This run uses the ASAP7 PDK with modified .lib files. The gates' delay, capacitance and power values were changed, so the results differ from those of the original ASAP7. The other PDK files (.lef, .gds, wire RC) are unchanged.

## config.mk

```make
export PLATFORM = asap7
export DESIGN_NAME = ha_serial_adder
export DESIGN_NICKNAME = d
export VERILOG_FILES = /design/src/rtl/ha_serial_adder.sv
export SDC_FILE = /design/constraint.sdc
export NUM_CORES = 1
export LEC_CHECK = 0
export ABC_AREA = 1
export BUFFER_PORTS_ARGS = -buffer_cell BUFx2_ASAP7_75t_R
export CAP_MARGIN = 20
export CELL_PAD_IN_SITES_DETAIL_PLACEMENT = 0
export CELL_PAD_IN_SITES_GLOBAL_PLACEMENT = 2
export CORE_ASPECT_RATIO = 1.4
export CORE_MARGIN = 1.5
export CORE_UTILIZATION = 38
export CORNER = TC
export DETAILED_ROUTE_END_ITERATION = 10
export GPL_TIMING_DRIVEN = 0
export MAX_ROUTING_LAYER = M5
export PLACE_DENSITY = 0.75
export SLEW_MARGIN = 15
export SYNTH_ARGS = -nofsm -noshare
export SYNTH_HDL_FRONTEND = slang
export SYNTH_SLANG_ARGS = --single-unit
export TC_NLDM_LIB_FILES = /design/modified/asap7sc7p5t_AO_RVT_TT_nldm_211120.lib /design/modified/asap7sc7p5t_INVBUF_RVT_TT_nldm_220122.lib /design/modified/asap7sc7p5t_OA_RVT_TT_nldm_211120.lib /design/modified/asap7sc7p5t_SIMPLE_RVT_TT_nldm_211120.lib /design/modified/asap7sc7p5t_SEQ_RVT_TT_nldm_220123.lib
```

## constraint.sdc

```tcl
# times in ps, capacitances in fF
create_clock -name clk -period 235 [get_ports clk]
set_input_delay 11.75 -clock clk [delete_from_list [all_inputs] [get_ports clk]]
set_output_delay 11.75 -clock clk [all_outputs]
set_load 0.5 [all_outputs]
```

## src/rtl/ha_serial_adder.sv

```systemverilog
// Bit-serial WIDTH-bit ripple adder fed LSB-first by the half-adder stage.
// Optional macro HA_SERIAL_SUB_EN adds a 'sub' port for two's-complement A-B.
module ha_serial_adder #(
  parameter int WIDTH = 8
) (
  input  logic             clk,
  input  logic             rst_n,
  input  logic             ena,
  input  logic             in_valid,
  input  logic             in_start,
  input  logic             a_bit,
  input  logic             b_bit,
`ifdef HA_SERIAL_SUB_EN
  input  logic             sub,
`endif
  output logic             out_valid,
  output logic             sum_bit,
  output logic             word_done,
  output logic [WIDTH-1:0] result,
  output logic             carry_out,
  output logic             overflow,
  output logic             busy
);

  localparam int CW = (WIDTH > 2) ? $clog2(WIDTH) : 1;
  localparam logic [CW-1:0] LAST_IDX = CW'(WIDTH - 1);

  typedef enum logic {IDLE, ACCUM} state_t;

  state_t           state_q, state_d;
  logic             carry_q, carry_d;
  logic [CW-1:0]    cnt_q, cnt_d;
  logic [WIDTH-1:0] shreg_q, shreg_d;
  logic [WIDTH-1:0] result_q, result_d;
  logic             carry_out_q, carry_out_d;
  logic             overflow_q, overflow_d;
  logic             sum_bit_q, sum_bit_d;
  logic             out_valid_q, out_valid_d;
  logic             word_done_q, word_done_d;

  logic accept, consume, last_bit;
  logic b_eff, c_in, s, c_next;

`ifdef HA_SERIAL_SUB_EN
  logic sub_q, sub_d, sub_eff;
  // The subtract mode is latched with bit 0 and held for the whole word.
  assign sub_eff = in_start ? sub : sub_q;
  assign b_eff   = b_bit ^ sub_eff;
  assign c_in    = in_start ? sub_eff : carry_q;
  assign sub_d   = (accept && in_start) ? sub : sub_q;
`else
  assign b_eff   = b_bit;
  assign c_in    = in_start ? 1'b0 : carry_q;
`endif

  assign s        = a_bit ^ b_eff ^ c_in;
  assign c_next   = (a_bit & b_eff) | (a_bit & c_in) | (b_eff & c_in);
  assign accept   = ena & in_valid;
  assign consume  = accept & (in_start | (state_q == ACCUM));
  assign last_bit = (state_q == ACCUM) & ~in_start & (cnt_q == LAST_IDX);

  always_comb begin
    state_d     = state_q;
    carry_d     = carry_q;
    cnt_d       = cnt_q;
    shreg_d     = shreg_q;
    result_d    = result_q;
    carry_out_d = carry_out_q;
    overflow_d  = overflow_q;
    sum_bit_d   = sum_bit_q;
    out_valid_d = consume;
    word_done_d = 1'b0;
    if (consume) begin
      sum_bit_d = s;
      carry_d   = c_next;
      state_d   = ACCUM;
      if (in_start) begin
        shreg_d = {s, {(WIDTH-1){1'b0}}};
        cnt_d   = CW'(1);
      end else begin
        shreg_d = {s, shreg_q[WIDTH-1:1]};
        cnt_d   = cnt_q + CW'(1);
      end
      if (last_bit) begin
        result_d    = {s, shreg_q[WIDTH-1:1]};
        carry_out_d = c_next;
        overflow_d  = c_in ^ c_next;
        word_done_d = 1'b1;
        cnt_d       = '0;
        state_d     = IDLE;
      end
    end
  end

  always_ff @(posedge clk or negedge rst_n) begin
    if (!rst_n) begin
      state_q     <= IDLE;
      carry_q     <= 1'b0;
      cnt_q       <= '0;
      shreg_q     <= '0;
      result_q    <= '0;
      carry_out_q <= 1'b0;
      overflow_q  <= 1'b0;
      sum_bit_q   <= 1'b0;
      out_valid_q <= 1'b0;
      word_done_q <= 1'b0;
`ifdef HA_SERIAL_SUB_EN
      sub_q       <= 1'b0;
`endif
    end else begin
      state_q     <= state_d;
      carry_q     <= carry_d;
      cnt_q       <= cnt_d;
      shreg_q     <= shreg_d;
      result_q    <= result_d;
      carry_out_q <= carry_out_d;
      overflow_q  <= overflow_d;
      sum_bit_q   <= sum_bit_d;
      out_valid_q <= out_valid_d;
      word_done_q <= word_done_d;
`ifdef HA_SERIAL_SUB_EN
      sub_q       <= sub_d;
`endif
    end
  end

  // Pulses are gated so a freshly dropped ena suppresses them immediately.
  assign out_valid = out_valid_q & ena;
  assign word_done = word_done_q & ena;
  assign sum_bit   = sum_bit_q;
  assign result    = result_q;
  assign carry_out = carry_out_q;
  assign overflow  = overflow_q;
  assign busy      = (state_q == ACCUM);

endmodule

```

## asap7_excerpts/config.mk

```make
# Excerpt of asap7/config.mk
# A value set with ?= is a default, which the design's own settings replace.
export DONT_USE_CELLS          = *x1p*_ASAP7* *xp*_ASAP7*
export DONT_USE_CELLS          += SDF* ICG*
export IO_PLACER_H             ?= M4
export IO_PLACER_V             ?= M5
export PLACE_DENSITY ?= 0.60
export MIN_ROUTING_LAYER       ?= M2
export MIN_CLK_ROUTING_LAYER   ?= M4
export MAX_ROUTING_LAYER       ?= M7
```

## asap7_excerpts/tech.lef

```lef
# Excerpt of asap7/lef/asap7_tech_1x_201209.lef
LAYER M1
  TYPE ROUTING ;
  DIRECTION VERTICAL ;
  PITCH 0.036 ;
  WIDTH 0.018 ;
END M1
LAYER M2
  TYPE ROUTING ;
  DIRECTION HORIZONTAL ;
  WIDTH 0.018 ;
  PITCH 0.045 0.036 ;
END M2
LAYER M3
  TYPE ROUTING ;
  DIRECTION VERTICAL ;
  PITCH 0.036 ;
  WIDTH 0.018 ;
END M3
LAYER M4
  TYPE ROUTING ;
  DIRECTION HORIZONTAL ;
  PITCH 0.048 ;
  WIDTH 0.024 ;
END M4
LAYER M5
  TYPE ROUTING ;
  DIRECTION VERTICAL ;
  PITCH 0.048 ;
  WIDTH 0.024 ;
END M5
LAYER M6
  TYPE ROUTING ;
  DIRECTION HORIZONTAL ;
  PITCH 0.064 ;
  WIDTH 0.032 ;
END M6
LAYER M7
  TYPE ROUTING ;
  DIRECTION VERTICAL ;
  PITCH 0.064 ;
  WIDTH 0.032 ;
  TYPE ROUTING ;
  DIRECTION VERTICAL ;
END M7
# Excerpt of asap7/lef/asap7sc7p5t_28_R_1x_220121a.lef
SITE asap7sc7p5t
  CLASS CORE ;
  SIZE 0.054 BY 0.270 ;
END asap7sc7p5t
```

## asap7_excerpts/setRC.tcl

```tcl
# Excerpt of asap7/setRC.tcl
# kohm/um and fF/um, for estimates until the routed wires are extracted.
set_layer_rc -layer M2 -resistance 4.62311E-02 -capacitance 1.84542E-01
set_layer_rc -layer M3 -resistance 3.63251E-02 -capacitance 1.53955E-01
set_layer_rc -layer M4 -resistance 2.03083E-02 -capacitance 1.89434E-01
set_layer_rc -layer M5 -resistance 1.93005E-02 -capacitance 1.71593E-01
set_layer_rc -layer M6 -resistance 1.18619E-02 -capacitance 1.76146E-01
set_layer_rc -layer M7 -resistance 1.25311E-02 -capacitance 1.47030E-01
set_wire_rc -signal -resistance 3.23151E-02 -capacitance 1.73323E-01
set_wire_rc -clock -resistance 5.13971E-02 -capacitance 1.44549E-01
```

## asap7_excerpts/modified/cells.lib

```liberty
/* Modified .lib (not the original ASAP7 values) */
/* Excerpt of the modified library that the flow read. It holds, for a selection of cell families,
   the type with the most instances after synthesis of run 1. It also covers part of the worst setup
   path after layout of run 1. Delay tables are given for some arcs of that path, cut to the rows
   and columns near its slews and loads. Where several tables fit an arc's edges, the slowest sets
   its delay; tables that set no delay on this path are left out. The other tables are samples, cut
   to their first index points. Units and nominal conditions, the same in each file, are given once.
   Other cells, attributes and tables are omitted. */
/* /design/modified/asap7sc7p5t_AO_RVT_TT_nldm_211120.lib (modified) */
library (asap7sc7p5t_AO_RVT_TT_nldm_211120) {
  delay_model : table_lookup;
  capacitive_load_unit (1,ff);
  leakage_power_unit : "1pW";
  time_unit : "1ps";
  voltage_unit : "1V";
  input_threshold_pct_fall : 50;
  input_threshold_pct_rise : 50;
  nom_voltage : 0.7;
  output_threshold_pct_fall : 50;
  output_threshold_pct_rise : 50;
  slew_lower_threshold_pct_fall : 10;
  slew_lower_threshold_pct_rise : 10;
  slew_upper_threshold_pct_fall : 90;
  slew_upper_threshold_pct_rise : 90;
  lu_table_template (delay_template_7x7_x1) {
    variable_1 : input_net_transition;
    variable_2 : total_output_net_capacitance;
  }
  power_lut_template (power_template_7x7_x1) {
    variable_1 : input_transition_time;
    variable_2 : total_output_net_capacitance;
  }
  cell (AOI21x1_ASAP7_75t_R) {
    area : 0.11664;
    leakage_power () {
      value : 82.5234;
    }
    pin (Y) {
      direction : output;
      function : "(!A1 * !B) + (!A2 * !B)";
      timing () {
        related_pin : "B";
        timing_sense : negative_unate;
        timing_type : combinational;
        when : "(A1 * !A2)";
        cell_rise (delay_template_7x7_x1) {
          index_1 ("5, 10, 20");
          index_2 ("0.36, 0.72");
          values ( \
            "9.24209, 10.7899", \
            "10.8199, 12.3418", \
            "13.731, 15.6246" \
          );
        }
      }
      internal_power () {
        related_pin : "B";
        when : "(!A1 * !A2)";
        rise_power (power_template_7x7_x1) {
          index_1 ("5, 10");
          index_2 ("0.36, 0.72");
          values ( \
            "0.18517, 0.188051", \
            "0.180976, 0.184559" \
          );
        }
      }
    }
    pin (A1) {
      direction : input;
      capacitance : 1.25715;
    }
    pin (A2) {
      direction : input;
      capacitance : 1.08852;
    }
    pin (B) {
      direction : input;
      capacitance : 1.28184;
    }
  }
}
/* /design/modified/asap7sc7p5t_INVBUF_RVT_TT_nldm_220122.lib (modified) */
library (asap7sc7p5t_INVBUF_RVT_TT_nldm_211120) {
  lu_table_template (delay_template_7x7_x1) {
    variable_1 : input_net_transition;
    variable_2 : total_output_net_capacitance;
  }
  cell (BUFx4f_ASAP7_75t_R) {
    area : 0.11664;
    leakage_power () {
      value : 311.051;
    }
    pin (Y) {
      direction : output;
      function : "A";
      timing () {
        related_pin : "A";
        timing_sense : positive_unate;
        timing_type : combinational;
        cell_rise (delay_template_7x7_x1) {
          index_1 ("5, 10");
          index_2 ("2.88, 5.76, 11.52");
          values ( \
            "18.9195, 22.6781, 29.626", \
            "20.8617, 24.6867, 31.6427" \
          );
        }
      }
    }
    pin (A) {
      direction : input;
      capacitance : 1.10461;
    }
  }
  cell (INVx1_ASAP7_75t_R) {
    area : 0.04374;
    leakage_power () {
      value : 32.7416;
    }
    pin (Y) {
      direction : output;
      function : "!A";
      timing () {
        related_pin : "A";
        timing_sense : negative_unate;
        timing_type : combinational;
        cell_rise (delay_template_7x7_x1) {
          index_1 ("5, 10");
          index_2 ("0.72, 1.44");
          values ( \
            "5.66386, 8.06982", \
            "7.13348, 9.52504" \
          );
        }
      }
    }
    pin (A) {
      direction : input;
      capacitance : 0.657124;
    }
  }
}
/* /design/modified/asap7sc7p5t_OA_RVT_TT_nldm_211120.lib (modified) */
library (asap7sc7p5t_OA_RVT_TT_nldm_211120) {
  lu_table_template (delay_template_7x7_x1) {
    variable_1 : input_net_transition;
    variable_2 : total_output_net_capacitance;
  }
  cell (OAI21x1_ASAP7_75t_R) {
    area : 0.11664;
    leakage_power () {
      value : 123.275;
    }
    pin (Y) {
      direction : output;
      function : "(!A1 * !A2) + (!B)";
      timing () {
        related_pin : "A1";
        timing_sense : negative_unate;
        timing_type : combinational;
        cell_rise (delay_template_7x7_x1) {
          index_1 ("5, 10");
          index_2 ("0.72, 1.44, 2.88");
          values ( \
            "14.1543, 18.0585, 25.807", \
            "16.2326, 20.176, 27.9733" \
          );
        }
      }
    }
    pin (A1) {
      direction : input;
      capacitance : 1.30151;
    }
    pin (A2) {
      direction : input;
      capacitance : 1.11442;
    }
    pin (B) {
      direction : input;
      capacitance : 1.46331;
    }
  }
}
/* /design/modified/asap7sc7p5t_SIMPLE_RVT_TT_nldm_211120.lib (modified) */
library (asap7sc7p5t_SIMPLE_RVT_TT_nldm_211120) {
  lu_table_template (delay_template_7x7_x1) {
    variable_1 : input_net_transition;
    variable_2 : total_output_net_capacitance;
  }
  power_lut_template (power_template_7x7_x1) {
    variable_1 : input_transition_time;
    variable_2 : total_output_net_capacitance;
  }
  cell (AND3x1_ASAP7_75t_R) {
    area : 0.08748;
    leakage_power () {
      value : 82.6232;
    }
    pin (Y) {
      direction : output;
      function : "(A * B * C)";
      timing () {
        related_pin : "B";
        timing_sense : positive_unate;
        timing_type : combinational;
        cell_fall (delay_template_7x7_x1) {
          index_1 ("40, 80");
          index_2 ("0.72, 1.44");
          values ( \
            "22.1314, 24.6044", \
            "28.3239, 30.9342" \
          );
        }
      }
      internal_power () {
        related_pin : "C";
        rise_power (power_template_7x7_x1) {
          index_1 ("5, 10, 20");
          index_2 ("0.72, 1.44");
          values ( \
            "0.0778813, 0.0812786", \
            "0.0753203, 0.0785619", \
            "0.0715446, 0.0744857" \
          );
        }
      }
    }
    pin (A) {
      direction : input;
      capacitance : 0.760784;
    }
    pin (B) {
      direction : input;
      capacitance : 0.713389;
    }
    pin (C) {
      direction : input;
      capacitance : 0.712454;
    }
  }
  cell (FAx1_ASAP7_75t_R) {
    area : 0.20412;
    leakage_power () {
      value : 133.679;
    }
    pin (CON) {
      direction : output;
      function : "(!A * !B) + (!A * !CI) + (!B * !CI)";
    }
    pin (SN) {
      direction : output;
      function : "(A * B * !CI) + (A * !B * CI) + (!A * B * CI) + (!A * !B * !CI)";
      timing () {
        related_pin : "A";
        timing_sense : non_unate;
        timing_type : combinational;
        cell_fall (delay_template_7x7_x1) {
          index_1 ("20, 40");
          index_2 ("1.44, 2.88, 5.76");
          values ( \
            "49.6998, 73.7868, 121.712", \
            "54.3222, 78.539, 126.501" \
          );
        }
      }
    }
    pin (A) {
      direction : input;
      capacitance : 2.15581;
    }
    pin (B) {
      direction : input;
      capacitance : 2.35612;
    }
    pin (CI) {
      direction : input;
      capacitance : 1.76346;
    }
  }
  cell (NAND2x2_ASAP7_75t_R) {
    area : 0.1458;
    leakage_power () {
      value : 206.192;
    }
    pin (Y) {
      direction : output;
      function : "(!A) + (!B)";
      timing () {
        related_pin : "A";
        timing_sense : negative_unate;
        timing_type : combinational;
        cell_rise (delay_template_7x7_x1) {
          index_1 ("5, 10, 20");
          index_2 ("1.44, 2.88, 5.76");
          values ( \
            "10.9265, 14.1447, 20.2031", \
            "12.7216, 15.896, 22.1434", \
            "16.5849, 19.8114, 26.0081" \
          );
        }
      }
    }
    pin (A) {
      direction : input;
      capacitance : 2.72931;
    }
    pin (B) {
      direction : input;
      capacitance : 2.89612;
    }
  }
  cell (NOR2x1_ASAP7_75t_R) {
    area : 0.08748;
    leakage_power () {
      value : 49.2377;
    }
    pin (Y) {
      direction : output;
      function : "(!A * !B)";
      timing () {
        related_pin : "A";
        timing_sense : negative_unate;
        timing_type : combinational;
        cell_rise (delay_template_7x7_x1) {
          index_1 ("20, 40");
          index_2 ("2.88, 5.76, 11.52");
          values ( \
            "20.8429, 31.3298, 52.2123", \
            "25.4363, 36.3673, 57.2991" \
          );
        }
      }
    }
    pin (A) {
      direction : input;
      capacitance : 1.42193;
    }
    pin (B) {
      direction : input;
      capacitance : 1.4444;
    }
  }
  cell (OR2x2_ASAP7_75t_R) {
    area : 0.08748;
    leakage_power () {
      value : 111.138;
    }
    pin (Y) {
      direction : output;
      function : "(A) + (B)";
      timing () {
        related_pin : "A";
        timing_sense : positive_unate;
        timing_type : combinational;
        cell_rise (delay_template_7x7_x1) {
          index_1 ("5, 10");
          index_2 ("1.44, 2.88, 5.76");
          values ( \
            "15.3259, 18.1204, 23.1196", \
            "16.7872, 19.595, 24.5964" \
          );
        }
      }
    }
    pin (A) {
      direction : input;
      capacitance : 0.53712;
    }
    pin (B) {
      direction : input;
      capacitance : 0.55201;
    }
  }
  cell (TIEHIx1_ASAP7_75t_R) {
    area : 0.04374;
    leakage_power () {
      value : 1.00836;
    }
    pin (H) {
      direction : output;
      function : "1";
    }
  }
  cell (XNOR2x2_ASAP7_75t_R) {
    area : 0.16038;
    leakage_power () {
      value : 153.749;
    }
    pin (Y) {
      direction : output;
      function : "(A * B) + (!A * !B)";
      timing () {
        related_pin : "A";
        timing_sense : positive_unate;
        timing_type : combinational;
        when : "B";
        cell_rise (delay_template_7x7_x1) {
          index_1 ("5, 10, 20");
          index_2 ("1.44, 2.88, 5.76");
          values ( \
            "21.6738, 25.3315, 31.6131", \
            "22.8165, 26.4738, 32.7566", \
            "25.0416, 28.6868, 34.9462" \
          );
        }
      }
    }
    pin (A) {
      direction : input;
      capacitance : 0.914296;
    }
    pin (B) {
      direction : input;
      capacitance : 0.883927;
    }
  }
}
/* /design/modified/asap7sc7p5t_SEQ_RVT_TT_nldm_220123.lib (modified) */
library (asap7sc7p5t_SEQ_RVT_TT_nldm_220123) {
  lu_table_template (delay_template_7x7) {
    variable_1 : input_net_transition;
    variable_2 : total_output_net_capacitance;
  }
  power_lut_template (passive_power_template_7x1) {
    variable_1 : input_transition_time;
  }
  cell (DFFASRHQNx1_ASAP7_75t_R) {
    area : 0.37908;
    leakage_power () {
      value : 326.067;
    }
    pin (QN) {
      direction : output;
      function : "IQN";
      timing () {
        related_pin : "CLK";
        timing_sense : non_unate;
        timing_type : rising_edge;
        cell_fall (delay_template_7x7) {
          index_1 ("40, 80");
          index_2 ("1.44, 2.88, 5.76, 11.52");
          values ( \
            "67.5043, 76.4144, 89.5812, 110.785", \
            "75.5581, 84.4708, 97.6412, 118.849" \
          );
        }
      }
    }
    pin (CLK) {
      direction : input;
      capacitance : 0.518447;
      internal_power () {
        when : "(!D * !RESETN * !SETN * !QN)";
        rise_power (passive_power_template_7x1) {
          index_1 ("5, 10");
          values ( \
            "0.37916, 0.375033" \
          );
        }
      }
    }
    pin (D) {
      direction : input;
      capacitance : 0.62908;
    }
    pin (RESETN) {
      direction : input;
      capacitance : 0.828565;
    }
    pin (SETN) {
      direction : input;
      capacitance : 1.20898;
    }
    ff (IQN,IQNN) {
      clear : "!SETN";
      clocked_on : "CLK";
      next_state : "!D";
      preset : "!RESETN";
    }
  }
}
```

Results with the modified .lib:
==> Word level (Yosys, flattened, before mapping) <==
Index checks and enable logic that the tools add are counted.
{ "op_classes": {"magnitude_cmp": 0, "n_div": 0, "n_reduce_logical": 1, "shifts": 0, "n_mul": 0, "eq_ne": 1, "n_addsub": 1, "n_mux": 7, "bitwise": 16} }
{ "ops": {"columns": ["operator", "n"], "rows": [
  ["1-bit bitwise AND", 9],
  ["7-bit 2-to-1 mux", 1],
  ["3-bit 2-to-1 mux", 2],
  ["1-bit 2-to-1 mux", 4],
  ["3-bit by 1-bit adder with 3-bit output (second input constant)", 1],
  ["3-bit == test (second input constant)", 1],
  ["1-bit OR", 3],
  ["1-bit bitwise XOR", 3],
  ["2-bit AND reduction", 1],
  ["1-bit inverter", 1]
]} }
{ "totals": {"elab_cells": 36, "latchBits": 0, "regBits": 26, "mem_bits_rw": 0, "memories": 0, "input_bits": 7, "out_inout_bits": 14, "rom_bits": 0} }

==> Depth between registers and ports, before layout <==
Gate-level depths: netlist of run 1.
{ "logic_depth": {"depth_word": 5, "depth_mapped": 5, "ltp_nobuf": 5} }

==> Least setup slack after synthesis of run 1 <==
No wires, ideal clock.
{ "synth_timing": {"path_type": "reg2reg", "start": "register state_q (netlist: busy)", "end": "register carry_out_q (netlist: carry_out)", "setup_time_ps": 26.7, "arrival_time_ps": 195.5, "synth_period_minus_slack_ps": 222.2, "setup_slack_ps": 12.8, "stages_incl_launch_ff": 6, "path_buffers": 1, "cell_sequence": "DFFASRHQNx1 > NOR2x2 > AND2x4 > BUFx12f > AOI21x1 > AOI21x1"} }
{ "synth_via": {"elab_chain_len": 3} }
{ "synth_rtl": {"columns": ["element", "line", "source"], "rows": [
  ["from (decl)", "30", "state_t state_q, state_d;"],
  ["from (signal assigned)", "111", "state_q <= state_d;"],
  ["1-bit OR or 1-bit bitwise AND (tied branches)", "59, 60", null],
  ["1-bit bitwise AND, on equally long branches", "59, 60", null],
  ["2-bit AND reduction (no line) *", null, null],
  ["to (signal assigned)", "116", "carry_out_q <= carry_out_d;"],
  ["to (decl)", "35", "logic carry_out_q, carry_out_d;"]
]} }
Every way passes the cells marked *; elsewhere a longest branch is shown, timed or not.
A chain may end at the register's enable or synchronous reset.

==> Final worst setup path of run 1 <==
{ "layout_timing": {"start": "register carry_q", "end": "register shreg_q[7]"} }
{ "layout_via": {"elab_chain_len": 2} }
{ "layout_rtl": {"columns": ["element", "line", "source"], "rows": [
  ["from (decl)", "31", "logic carry_q, carry_d;"],
  ["from (signal assigned)", "112", "carry_q <= carry_d;"],
  ["1-bit 2-to-1 mux", "53", "assign c_in = in_start ? 1'b0 : carry_q;"],
  ["1-bit bitwise XOR", "56", "assign s = a_bit ^ b_eff ^ c_in;"],
  ["to (signal assigned)", "114", "shreg_q <= shreg_d;"],
  ["to (decl)", "33", "logic [WIDTH-1:0] shreg_q, shreg_d;"]
]} }
No other way between the ends.

==> Cells and area after synthesis of run 1, for the excerpt's cell types <==
{ "synth_cells_by_type": {"columns": ["lib_cell", "n", "total_area_um2"], "rows": [
  ["DFFASRHQNx1", 24, 9.098],
  ["AOI21x1", 21, 2.449],
  ["INVx1", 14, 0.612],
  ["AND3x1", 13, 1.137],
  ["NOR2x1", 6, 0.525],
  ["OR2x2", 6, 0.525],
  ["BUFx4f", 2, 0.233],
  ["OAI21x1", 2, 0.233],
  ["FAx1", 1, 0.204],
  ["XNOR2x2", 1, 0.160],
  ["NAND2x2", 1, 0.146],
  ["TIEHIx1", 1, 0.044],
  ["other types (10)", 23, 2.624],
  ["all cells", 115, 17.992]
]} }

==> Worst setup path after layout of run 1, arc by arc <==
Extracted parasitics: loads include the wires, and delays are computed at the effective capacitance, not at the whole load.
{ "layout_path_start": {"path_type": "reg2reg", "launch_clock_arrival_ps": 59.2} }
{ "layout_path_arcs": {"columns": ["lib_cell", "arc", "edges", "input_wire_delay_ps", "input_transition_ps", "load_cap_fF", "arc_delay_ps", "t_out_ps"], "rows": [
  ["DFFASRHQNx1", "CLK -> QN", "rise -> fall", 0.0, 51.0, 2.97, 78.9, 138.0],
  ["NOR2x1", "A -> Y", "fall -> rise", 0.4, 38.5, 3.11, 25.9, 164.3],
  ["FAx1", "A -> SN", "rise -> fall", 0.2, 34.1, 2.24, 66.0, 230.5],
  ["AND3x1", "B -> Y", "fall -> fall", 0.2, 62.2, 1.35, 27.7, 258.4],
  ["AOI21x1", "B -> Y", "fall -> rise", 0.1, 12.2, 0.70, 13.0, 271.5]
]} }
{ "layout_path_end": {"arrival_time_ps": 271.5, "required_ps": 280.6, "setup_slack_ps": 9.1} }

Results with the modified .lib:
==> out/qor.csv, run 1 <==
metric,value,unit
status,"complete, no violations",
worst-margin pin slew,132,ps
Nets,181,
placed cell areas,22.1,um2
sequential standard cell area,9.10,um2
first drt pass iteration count,2,
worst hold path stage count,4,
WP data arrival,271,ps
HPWL Detailed,236,um
unrepaired setup endpoints after global routing,no,
filler instances,250,
crit path max fanout,2,
synthesized instance count,115,
area occupied by multi-input gates,7.17,um2
"most common cell after layout, fill and taps aside",BUFx2,
"commonest non-fill, non-tap cells in the layout","BUFx2 (31), DFFASRHQNx1 (24), TIEHIx1 (24)",
number of vias in the routed layout,1126,
Initial Util,39.8,%
sequential element share of the synthesized area,50.6,%
first-pass GRT wire length,504,um
Psw,134,uW
cell family with the largest share of critical-path delay,flip-flops,
Port Buffers,20,
CP max-delay cell,DFFASRHQNx1,
Slew headroom,58.7,%
worst hold slack,2.71,ps
HP Class,in2reg,
Post-route DRC,0,
Int Power,286,uW
FP Rows,29,
"Avg Cell Area, Syn",0.156,um2
Clock Tree Buf Depth,2,
vias in the first global route,1119,
Final Hold Vio Count,0,
WS Path Type,reg2reg,
layout cell share with drive strength beyond 1,34.9,%
post-route clock period utilization,96.1,%
critical-path cell list,"NOR2x1, FAx1, AND3x1, AOI21x1",
critical path launch point type,flop,
CP Capture Type,flop,
Via density,4.90,
final instance area,23.2,um2
Ys Warns,1,
GRT Total Usage,5.15,%
overflow left after global routing,0,
WL per Instance,1.30,um
placer's final routability congestion estimate,0.528,
H-tree levels,1,
Lkg Pwr,0.0148,uW
Final Skew,5.45,ps
FF-to-FF setup slack,9,ps
Comb power frac,33.6,%
FF-to-FF path depth,4,
Required @ worst endpoint,281,ps
Finish-stage setup viols,0,
switching power share of the total,31.9,%
detailed-route wire length,298,um
worst hold start,ena,
synthesis-stage register bit count,24,
Cell Pwr Density,18100,nW/um2
TritonCTS buffer count,3,
Worst R2R End,shreg_q[7],
die area,98.2,um2
Post-Syn Area,18.0,um2
Netlist cell types,22,
maxcap violations,0,
Die X,8.82,um
sequential share of power,51.0,%
CP bufs+invs,0,
"Reg clk slew, reported paths",51,ps
Syn-to-layout area delta,29.2,%
worst-skew pair later-pin latency,59,ps
Final Max Slew Viols,0,
Die H,11.1,um
Initial DRC Count,9,
core area,45.2,um2
Detail Route Antenna Nets,0,
crit path time final,226,ps
TritonCTS clock tree,built,
Min-Delay Endpoint,shreg_q[7],
critical path's largest stage delay,79,ps
Max IR drop VDD,0.00741,V
root buf cell,BUFx2,
Clock Power Share,15.4,%
clk sinks,24,
n_diodes,0,
# IOs,21,
R2R Path Start,carry_q,
largest net degree at the start of global routing,25,
fmax,4430,MHz
## per-layer routing
layer | vias up | GRT usage (%) | wire [um]
M7 | - | - | 0
M4 | 12 | 0.921 | 14
M2 | 614 | 8.19 | 110
M3 | 52 | 8.71 | 162
M6 | 0 | - | 0
M1 | 448 | - | -
M5 | 0 | 1.23 | 10
## worst max-delay path by stage
stage / startpoint / endpoint / slack (ps) / cells after the start
floorplan: busy / carry_out / 13 / 5
finish: carry_q / shreg_q[7] / 9 / 4
detailed placement: busy / carry_out / -0.05 / 5
CTS: carry_q / shreg_q[7] / 7 / 4
global route: carry_q / shreg_q[7] / 3 / 4
global placement: busy / result[7] / 0.3 / 5
## tightest hold or removal path, cell delays in order
cell and delay (ps):
BUFx2 18, AND2x4 22, AND3x1 23, AOI21x1 9
## through the flow
step                      instances  power [uW]  setup WS (ps)  util (%)  TNS (ps)
after floorplan                 138         318           12.8         -         0
after global placement          216         356          0.315      49.0         0
after detailed placement        216         358        -0.0466      49.0   -0.0466
after CTS                       229         423           6.91      51.2         0
after global routing            230         436           2.74      51.4         0
final                           230         420           9.15      51.4         0
## cell usage after synthesis (all sizes together)
cell	instances	area, um2
XNOR2	1	0.160
AOI21	21	2.45
AND2	4	0.583
AND3	13	1.14
FA	1	0.204
INV	21	1.04
OAI21	2	0.233
BUF	4	0.642
OR2	6	0.525
TIEHI	1	0.0437
DFFASRHQN	24	9.10
XOR2	1	0.160
AO21	6	0.525
NAND2	2	0.233
NOR2	7	0.671
NOR3	1	0.292
## state kept, by name, summed over array words and instances, names as in the netlist
register and cells:
busy 1, carry_out 1, out_valid_q 1, cnt_q 3, shreg_q 7, word_done_q 1
result 8, overflow 1, carry_q 1
## cell type report
cell class              count  area share [%]
plain buffers               4            2.76
repair buffers             30            9.54
well taps                  58            7.28
multi-input cells          65            30.9
inverters                  21            4.45
tie cells                  24            4.52
flip-flops and latches     24            39.1
clock buffers               4            1.44
## kinds of logic after synthesis
group | share of synthesized area (%)
AOI/OAI and AO/OA | 17.8
xor gates and xnor gates | 1.78
adders and majority gates | 1.13
buffers and inverters | 9.32
DFF | 50.6
other | 0.243
and+or+nand+nor | 19.1
## power by group through the flow
stage | combinational, uW | clock (uW) | sequential [uW]
after floorplan | 99.6 | 0 | 219
after global placement | 136 | 0 | 220
after detailed placement | 138 | 0 | 221
after CTS | 143 | 66.0 | 214
after global routing | 151 | 69.5 | 216
final | 141 | 64.6 | 214
## what timing repair did
| item | CTS | global route |
|---|---|---|
| setup buffers | 1 | 1 |
| endpoints found under the setup margin | 7 | 1 |
| hold endpoints to repair | 29 | 0 |
| resized for setup | 0 | 0 |
| pin swaps | 0 | 1 |
| hold buffers | 8 | 0 |
No activity file was read; power rests on OpenSTA's default activity.
==> inputs of run 2 (changes only) <==
--- a/config.mk
+++ b/config.mk
@@ -5,7 +5,7 @@
 export SDC_FILE = /design/constraint.sdc
 export NUM_CORES = 1
 export LEC_CHECK = 0
-export ABC_AREA = 1
+export ABC_AREA = 0
 export BUFFER_PORTS_ARGS = -buffer_cell BUFx2_ASAP7_75t_R
 export CAP_MARGIN = 20
 export CELL_PAD_IN_SITES_DETAIL_PLACEMENT = 0
Results with the modified .lib:
==> out/qor.csv, run 2 <==
metric,value,unit
WL per Instance,1.46,um
post-route clock period utilization,108,%
Final Max Slew Viols,0,
WS Path Type,reg2reg,
Worst R2R End,shreg_q[7],
Finish-stage setup viols,2,
Final Skew,6.13,ps
Ys Warns,1,
Slew headroom,58.5,%
TritonCTS buffer count,3,
Die X,8.70,um
"most common cell after layout, fill and taps aside",BUFx2,
R2R Path Start,carry_q,
layout cell share with drive strength beyond 1,41.3,%
"Reg clk slew, reported paths",56,ps
CP Capture Type,flop,
FF-to-FF path depth,4,
Die H,11.0,um
Netlist cell types,25,
detailed-route wire length,335,um
worst hold slack,4.07,ps
WP data arrival,301,ps
asr flop ratio synth,100,%
H-tree levels,1,
crit path time final,253,ps
number of vias in the routed layout,1209,
Max IR drop VDD,0.00986,V
overflow left after global routing,0,
TritonCTS clock tree,built,
Final Hold Vio Count,0,
worst-skew pair later-pin latency,61,ps
first drt pass iteration count,3,
Nets,181,
FP Rows,29,
crit path max fanout,2,
Yosys top cell area share,52.7,%
Required @ worst endpoint,283,ps
fmax,3960,MHz
max FFs per register,8,
Initial Util,38.9,%
placer's final routability congestion estimate,0.524,
Clock Tree Buf Depth,2,
status,"finished, violations left",
Post-route DRC,0,
final worst slack,-17.6,ps
clk sinks,24,
HPWL Detailed,235,um
vias in the first global route,1130,
first-pass GRT wire length,526,um
Post-Syn Area,17.3,um2
commonest cells in the netlist,"INVx1 (27), DFFASRHQNx1 (24), OA21x2 (10), OR4x1 (9), AO32x1 (6)",
"Avg Cell Area, Syn",0.156,um2
# IOs,21,
worst-margin pin slew,133,ps
violated checks,negative setup slack,
critical path launch point type,flop,
Detail Route Antenna Nets,0,
root buf cell,BUFx2,
Port Buffers,19,
maxcap violations,0,
cell with the most instances after synthesis,INVx1,
Post-synth top flop,DFFASRHQNx1,
HP Class,in2async,
Placed Cells,211,
"area leader, netlist",DFFASRHQNx1,
"commonest non-fill, non-tap cells in the layout","BUFx2 (27), INVx1 (26), DFFASRHQNx1 (24), TIEHIx1 (24), BUFx3 (13)",
synthesized instance count,111,
core area,44.4,um2
Lkg Pwr,0.0149,uW
largest net degree at the start of global routing,25,
FF-to-FF setup slack,-18,ps
synthesis-stage register bit count,24,
sequential element share of the synthesized area,52.7,%
n_diodes,0,
die area,95.4,um2
final std cells w/o fill,230,
Initial DRC Count,9,
Syn-to-layout area delta,33.4,%
largest cells by area after synthesis,"DFFASRHQNx1 (53%), INVx1 (6.8%), OA21x2 (5.9%)",
Via density,5.26,
unrepaired setup endpoints after global routing,yes,
Cell Pwr Density,21100,nW/um2
GRT Total Usage,5.49,%
run 2: layout make-up:
type	count	area, um2
Buffer	7	0.875
Clock buffer	3	0.219
Tie cell	24	1.05
Fill cell	236	21.4
Sequential cell	24	9.10
Timing Repair Buffer	34	2.71
Tap cell	58	1.69
Multi-Input combinational cell	52	6.11
Inverter	27	1.20
Clock inverter	1	0.0729
run 2: cell families after synthesis:
logic type / count (synthesis) / share of synthesized area, %
AND/OR/NAND/NOR: 22 / 12.4
buffers and inverters: 34 / 11.7
adder cells (fa/ha/maj): 1 / 1.18
other: 1 / 0.253
XOR/XNOR: 1 / 0.929
flip-flops: 24 / 52.7
AO/OA/AOI/OAI: 28 / 20.9
run 2: how the worst max path moves through the flow:
| stage | startpoint | endpoint | slack, ps | cells past startpoint |
|---|---|---|---|---|
| 2_1_floorplan | carry_q | shreg_q[7] | -0.7 | 4 |
| 3_3_place_gp | carry_q | shreg_q[7] | -14 | 4 |
| 3_5_place_dp | carry_q | shreg_q[7] | -16 | 4 |
| 4_1_cts | carry_q | shreg_q[7] | -12 | 4 |
| 5_1_grt | carry_q | shreg_q[7] | -25 | 4 |
| 6_report | carry_q | shreg_q[7] | -18 | 4 |
run 2: per-stage QoR:
stage,total power [uW],utilization (%),setup WS [ps],TNS (ps),cell area (um2)
6_report,487,51.9,-17.6,-25.9,23.0
5_1_grt,505,51.9,-25.4,-41.4,23.0
4_1_cts,480,50.2,-12.3,-12.3,22.3
3_5_place_dp,412,48.1,-16.0,-33.5,21.3
3_3_place_gp,411,48.1,-14.0,-30.4,21.3
2_1_floorplan,359,-,-0.702,-0.702,18.3
run 2: power breakdown:
part,internal [uW],total (uW),switching [uW],leakage [uW]
Combinational,102,185,83.7,0.0101
Clock,17.7,60.4,42.6,0.000282
Sequential,221,241,19.6,0.00449
run 2: routing by layer:
| layer | routed length (um) | share of wire, % | global-route usage, % |
|---|---|---|---|
| M3 | 171 | 51 | 8.44 |
| M7 | 0 | 0 | - |
| M6 | 0 | 0 | - |
| M4 | 14 | 4.2 | 1.22 |
| M5 | 10 | 3.0 | 1.56 |
| M2 | 137 | 41 | 9.29 |
run 2: repair_timing:
item | CTS | global route
hold endpoints to repair | 34 | 0
setup endpoints to repair | 8 | 9
hold buffers | 3 | 0
resized for setup | 2 | 2
pin swaps | 0 | 4
cloned | 0 | 1
setup buffers | 4 | 7
run 2: worst max-delay path: stages (launching register included):
cell         delay (ps)
DFFASRHQNx1          76
NOR2x1               24
FAx1                 53
OA211x2              70
AOI21x1              16
==> inputs of run 3 (changes only) <==
--- a/config.mk
+++ b/config.mk
@@ -14,9 +14,9 @@
 export CORE_MARGIN = 1.5
 export CORE_UTILIZATION = 38
 export CORNER = TC
+export CTS_CLUSTER_DIAMETER = 30
 export DETAILED_ROUTE_END_ITERATION = 10
 export GPL_TIMING_DRIVEN = 0
-export MAX_ROUTING_LAYER = M5
 export PLACE_DENSITY = 0.75
 export SLEW_MARGIN = 15
 export SYNTH_ARGS = -nofsm -noshare
Results with the modified .lib:
==> out/qor.csv, run 3 (synthesis gave the netlist of run 2 again) <==
metric,value,unit
GRT M4 Usage,1.56,%
GRT Total Usage,4.23,%
worst-skew pair later-pin latency,61,ps
Final Hold Vio Count,0,
M2 GRT Util,8.98,%
maxcap violations,0,
n_diodes,0,
HPWL Detailed,235,um
Via density,5.32,
Worst R2R End,shreg_q[7],
status,"finished, violations left",
worst hold slack,4.21,ps
Max IR drop VDD,0.00986,V
Die X,8.70,um
CP Capture Type,flop,
Syn-to-layout area delta,33.4,%
Initial Util,38.9,%
root buf cell,BUFx2,
Cell Pwr Density,21200,nW/um2
unrepaired setup endpoints after global routing,yes,
FF-to-FF setup slack,-17,ps
detailed-route wire length,337,um
Nets,181,
TritonCTS buffer count,3,
TritonCTS clock tree,built,
WL per Instance,1.47,um
Slew headroom,58.4,%
Detail Route Antenna Nets,0,
Port Buffers,19,
critical path launch point type,flop,
number of vias in the routed layout,1224,
WP data arrival,300,ps
first drt pass iteration count,3,
largest net degree at the start of global routing,25,
"Reg clk slew, reported paths",56,ps
Final Skew,6.08,ps
GR peak layer,M2,
CP Depth,4,
FP Rows,29,
critical-path cell list,"NOR2x1, FAx1, OA211x2, AOI21x1",
layout cell share with drive strength beyond 1,41.3,%
Lkg Pwr,0.0149,uW
vias in the first global route,1125,
R2R Path Start,carry_q,
WS Path Type,reg2reg,
placer's final routability congestion estimate,0.501,
Finish-stage setup viols,2,
"most common cell after layout, fill and taps aside",BUFx2,
Required @ worst endpoint,283,ps
overflow left after global routing,0,
cell family with the largest share of critical-path delay,compound AO/OA/AOI/OAI gates,
Post-route DRC,0,
filler instances,236,
worst-margin pin slew,133,ps
die area,95.4,um2
post-route clock period utilization,107,%
CP bufs+invs,0,
Initial DRC Count,8,
CP endpoint,shreg_q[7],
H-tree levels,1,
Clock Tree Buf Depth,2,
crit path launch,carry_q,
TNS Setup,-24.1,ps
# IOs,21,
max FFs per register,8,
critical path's largest stage delay,76,ps
core area,44.4,um2
CP max-delay cell,DFFASRHQNx1,
Final Max Slew Viols,0,
first-pass GRT wire length,527,um
HP Class,in2async,
GR Util M3,8.47,%
FF-to-FF path depth,4,
Die H,11.0,um
final worst slack,-16.7,ps
"commonest non-fill, non-tap cells in the layout","BUFx2 (27), INVx1 (26), DFFASRHQNx1 (24), TIEHIx1 (24), BUFx3 (13)",
clk sinks,24,
crit path max fanout,2,
violated checks,negative setup slack,
crit path time final,252,ps
fmax,3970,MHz
## run 3: cell counts in the layout (fill, tap and decap cells not counted)
No cell type changed its count.
## run 3: layer usage
layer,vias up,routed length [um]
M2,708,132
M1,462,-
M6,0,0
M7,-,0
M5,0,9
M3,41,174
M4,13,20
## run 3: worst min-delay path by stage
stage | from | endpoint | slack, ps | depth (start not counted)
floorplan | rst_n | busy | -9 | 0
global placement | rst_n | result[0] | 43 | 1
detailed placement | rst_n | shreg_q[1] | 43 | 1
CTS | in_valid | out_valid_q | 4 | 4
global route | rst_n | shreg_q[1] | 5 | 3
finish | rst_n | shreg_q[1] | 4 | 3
## run 3: per-stage QoR
stage / std cells / worst slack (ps) / power (uW) / area [um2] / util, %
after floorplan: 134 / -0.702 / 359 / 18.3 / -
after global placement: 211 / -14.0 / 411 / 21.3 / 48.1
after detailed placement: 211 / -15.9 / 412 / 21.3 / 48.1
after CTS: 222 / -12.3 / 480 / 22.3 / 50.2
after global routing: 230 / -25.4 / 505 / 23.0 / 51.9
final: 230 / -16.7 / 487 / 23.0 / 51.9
## run 3: cell type report
| class | instances | area (um2) | area share (%) |
|---|---|---|---|
| plain buffers | 7 | 0.875 | 3.80 |
| clock buffers | 3 | 0.219 | 0.950 |
| clock inverters | 1 | 0.0729 | 0.317 |
| inverters | 27 | 1.20 | 5.19 |
| multi-input cells | 52 | 6.11 | 26.5 |
| flip-flops and latches | 24 | 9.10 | 39.5 |
| well taps | 58 | 1.69 | 7.35 |
| tie cells | 24 | 1.05 | 4.56 |
| repair buffers | 34 | 2.71 | 11.8 |
## run 3: timing repair
item,CTS,global route
endpoints found under the setup margin,8,9
hold endpoints to repair,34,0
setup buffers,4,7
resized for setup,2,2
cloned,0,1
pin swaps,0,4
hold buffers,3,0
## run 3: power breakdown
part           internal (uW)  switching (uW)
Combinational            102            83.9
Clock                   17.7            42.7
Sequential               221            19.7
Total                    341             146
## run 3: worst register-to-register path: cells and delay by family (launching register included)
kind	cells	stage delay (ps)
flip-flops	1	76
AND/OR/NAND/NOR	1	25
adder cells (fa/ha/maj)	1	53
AO/OA/AOI/OAI	2	85
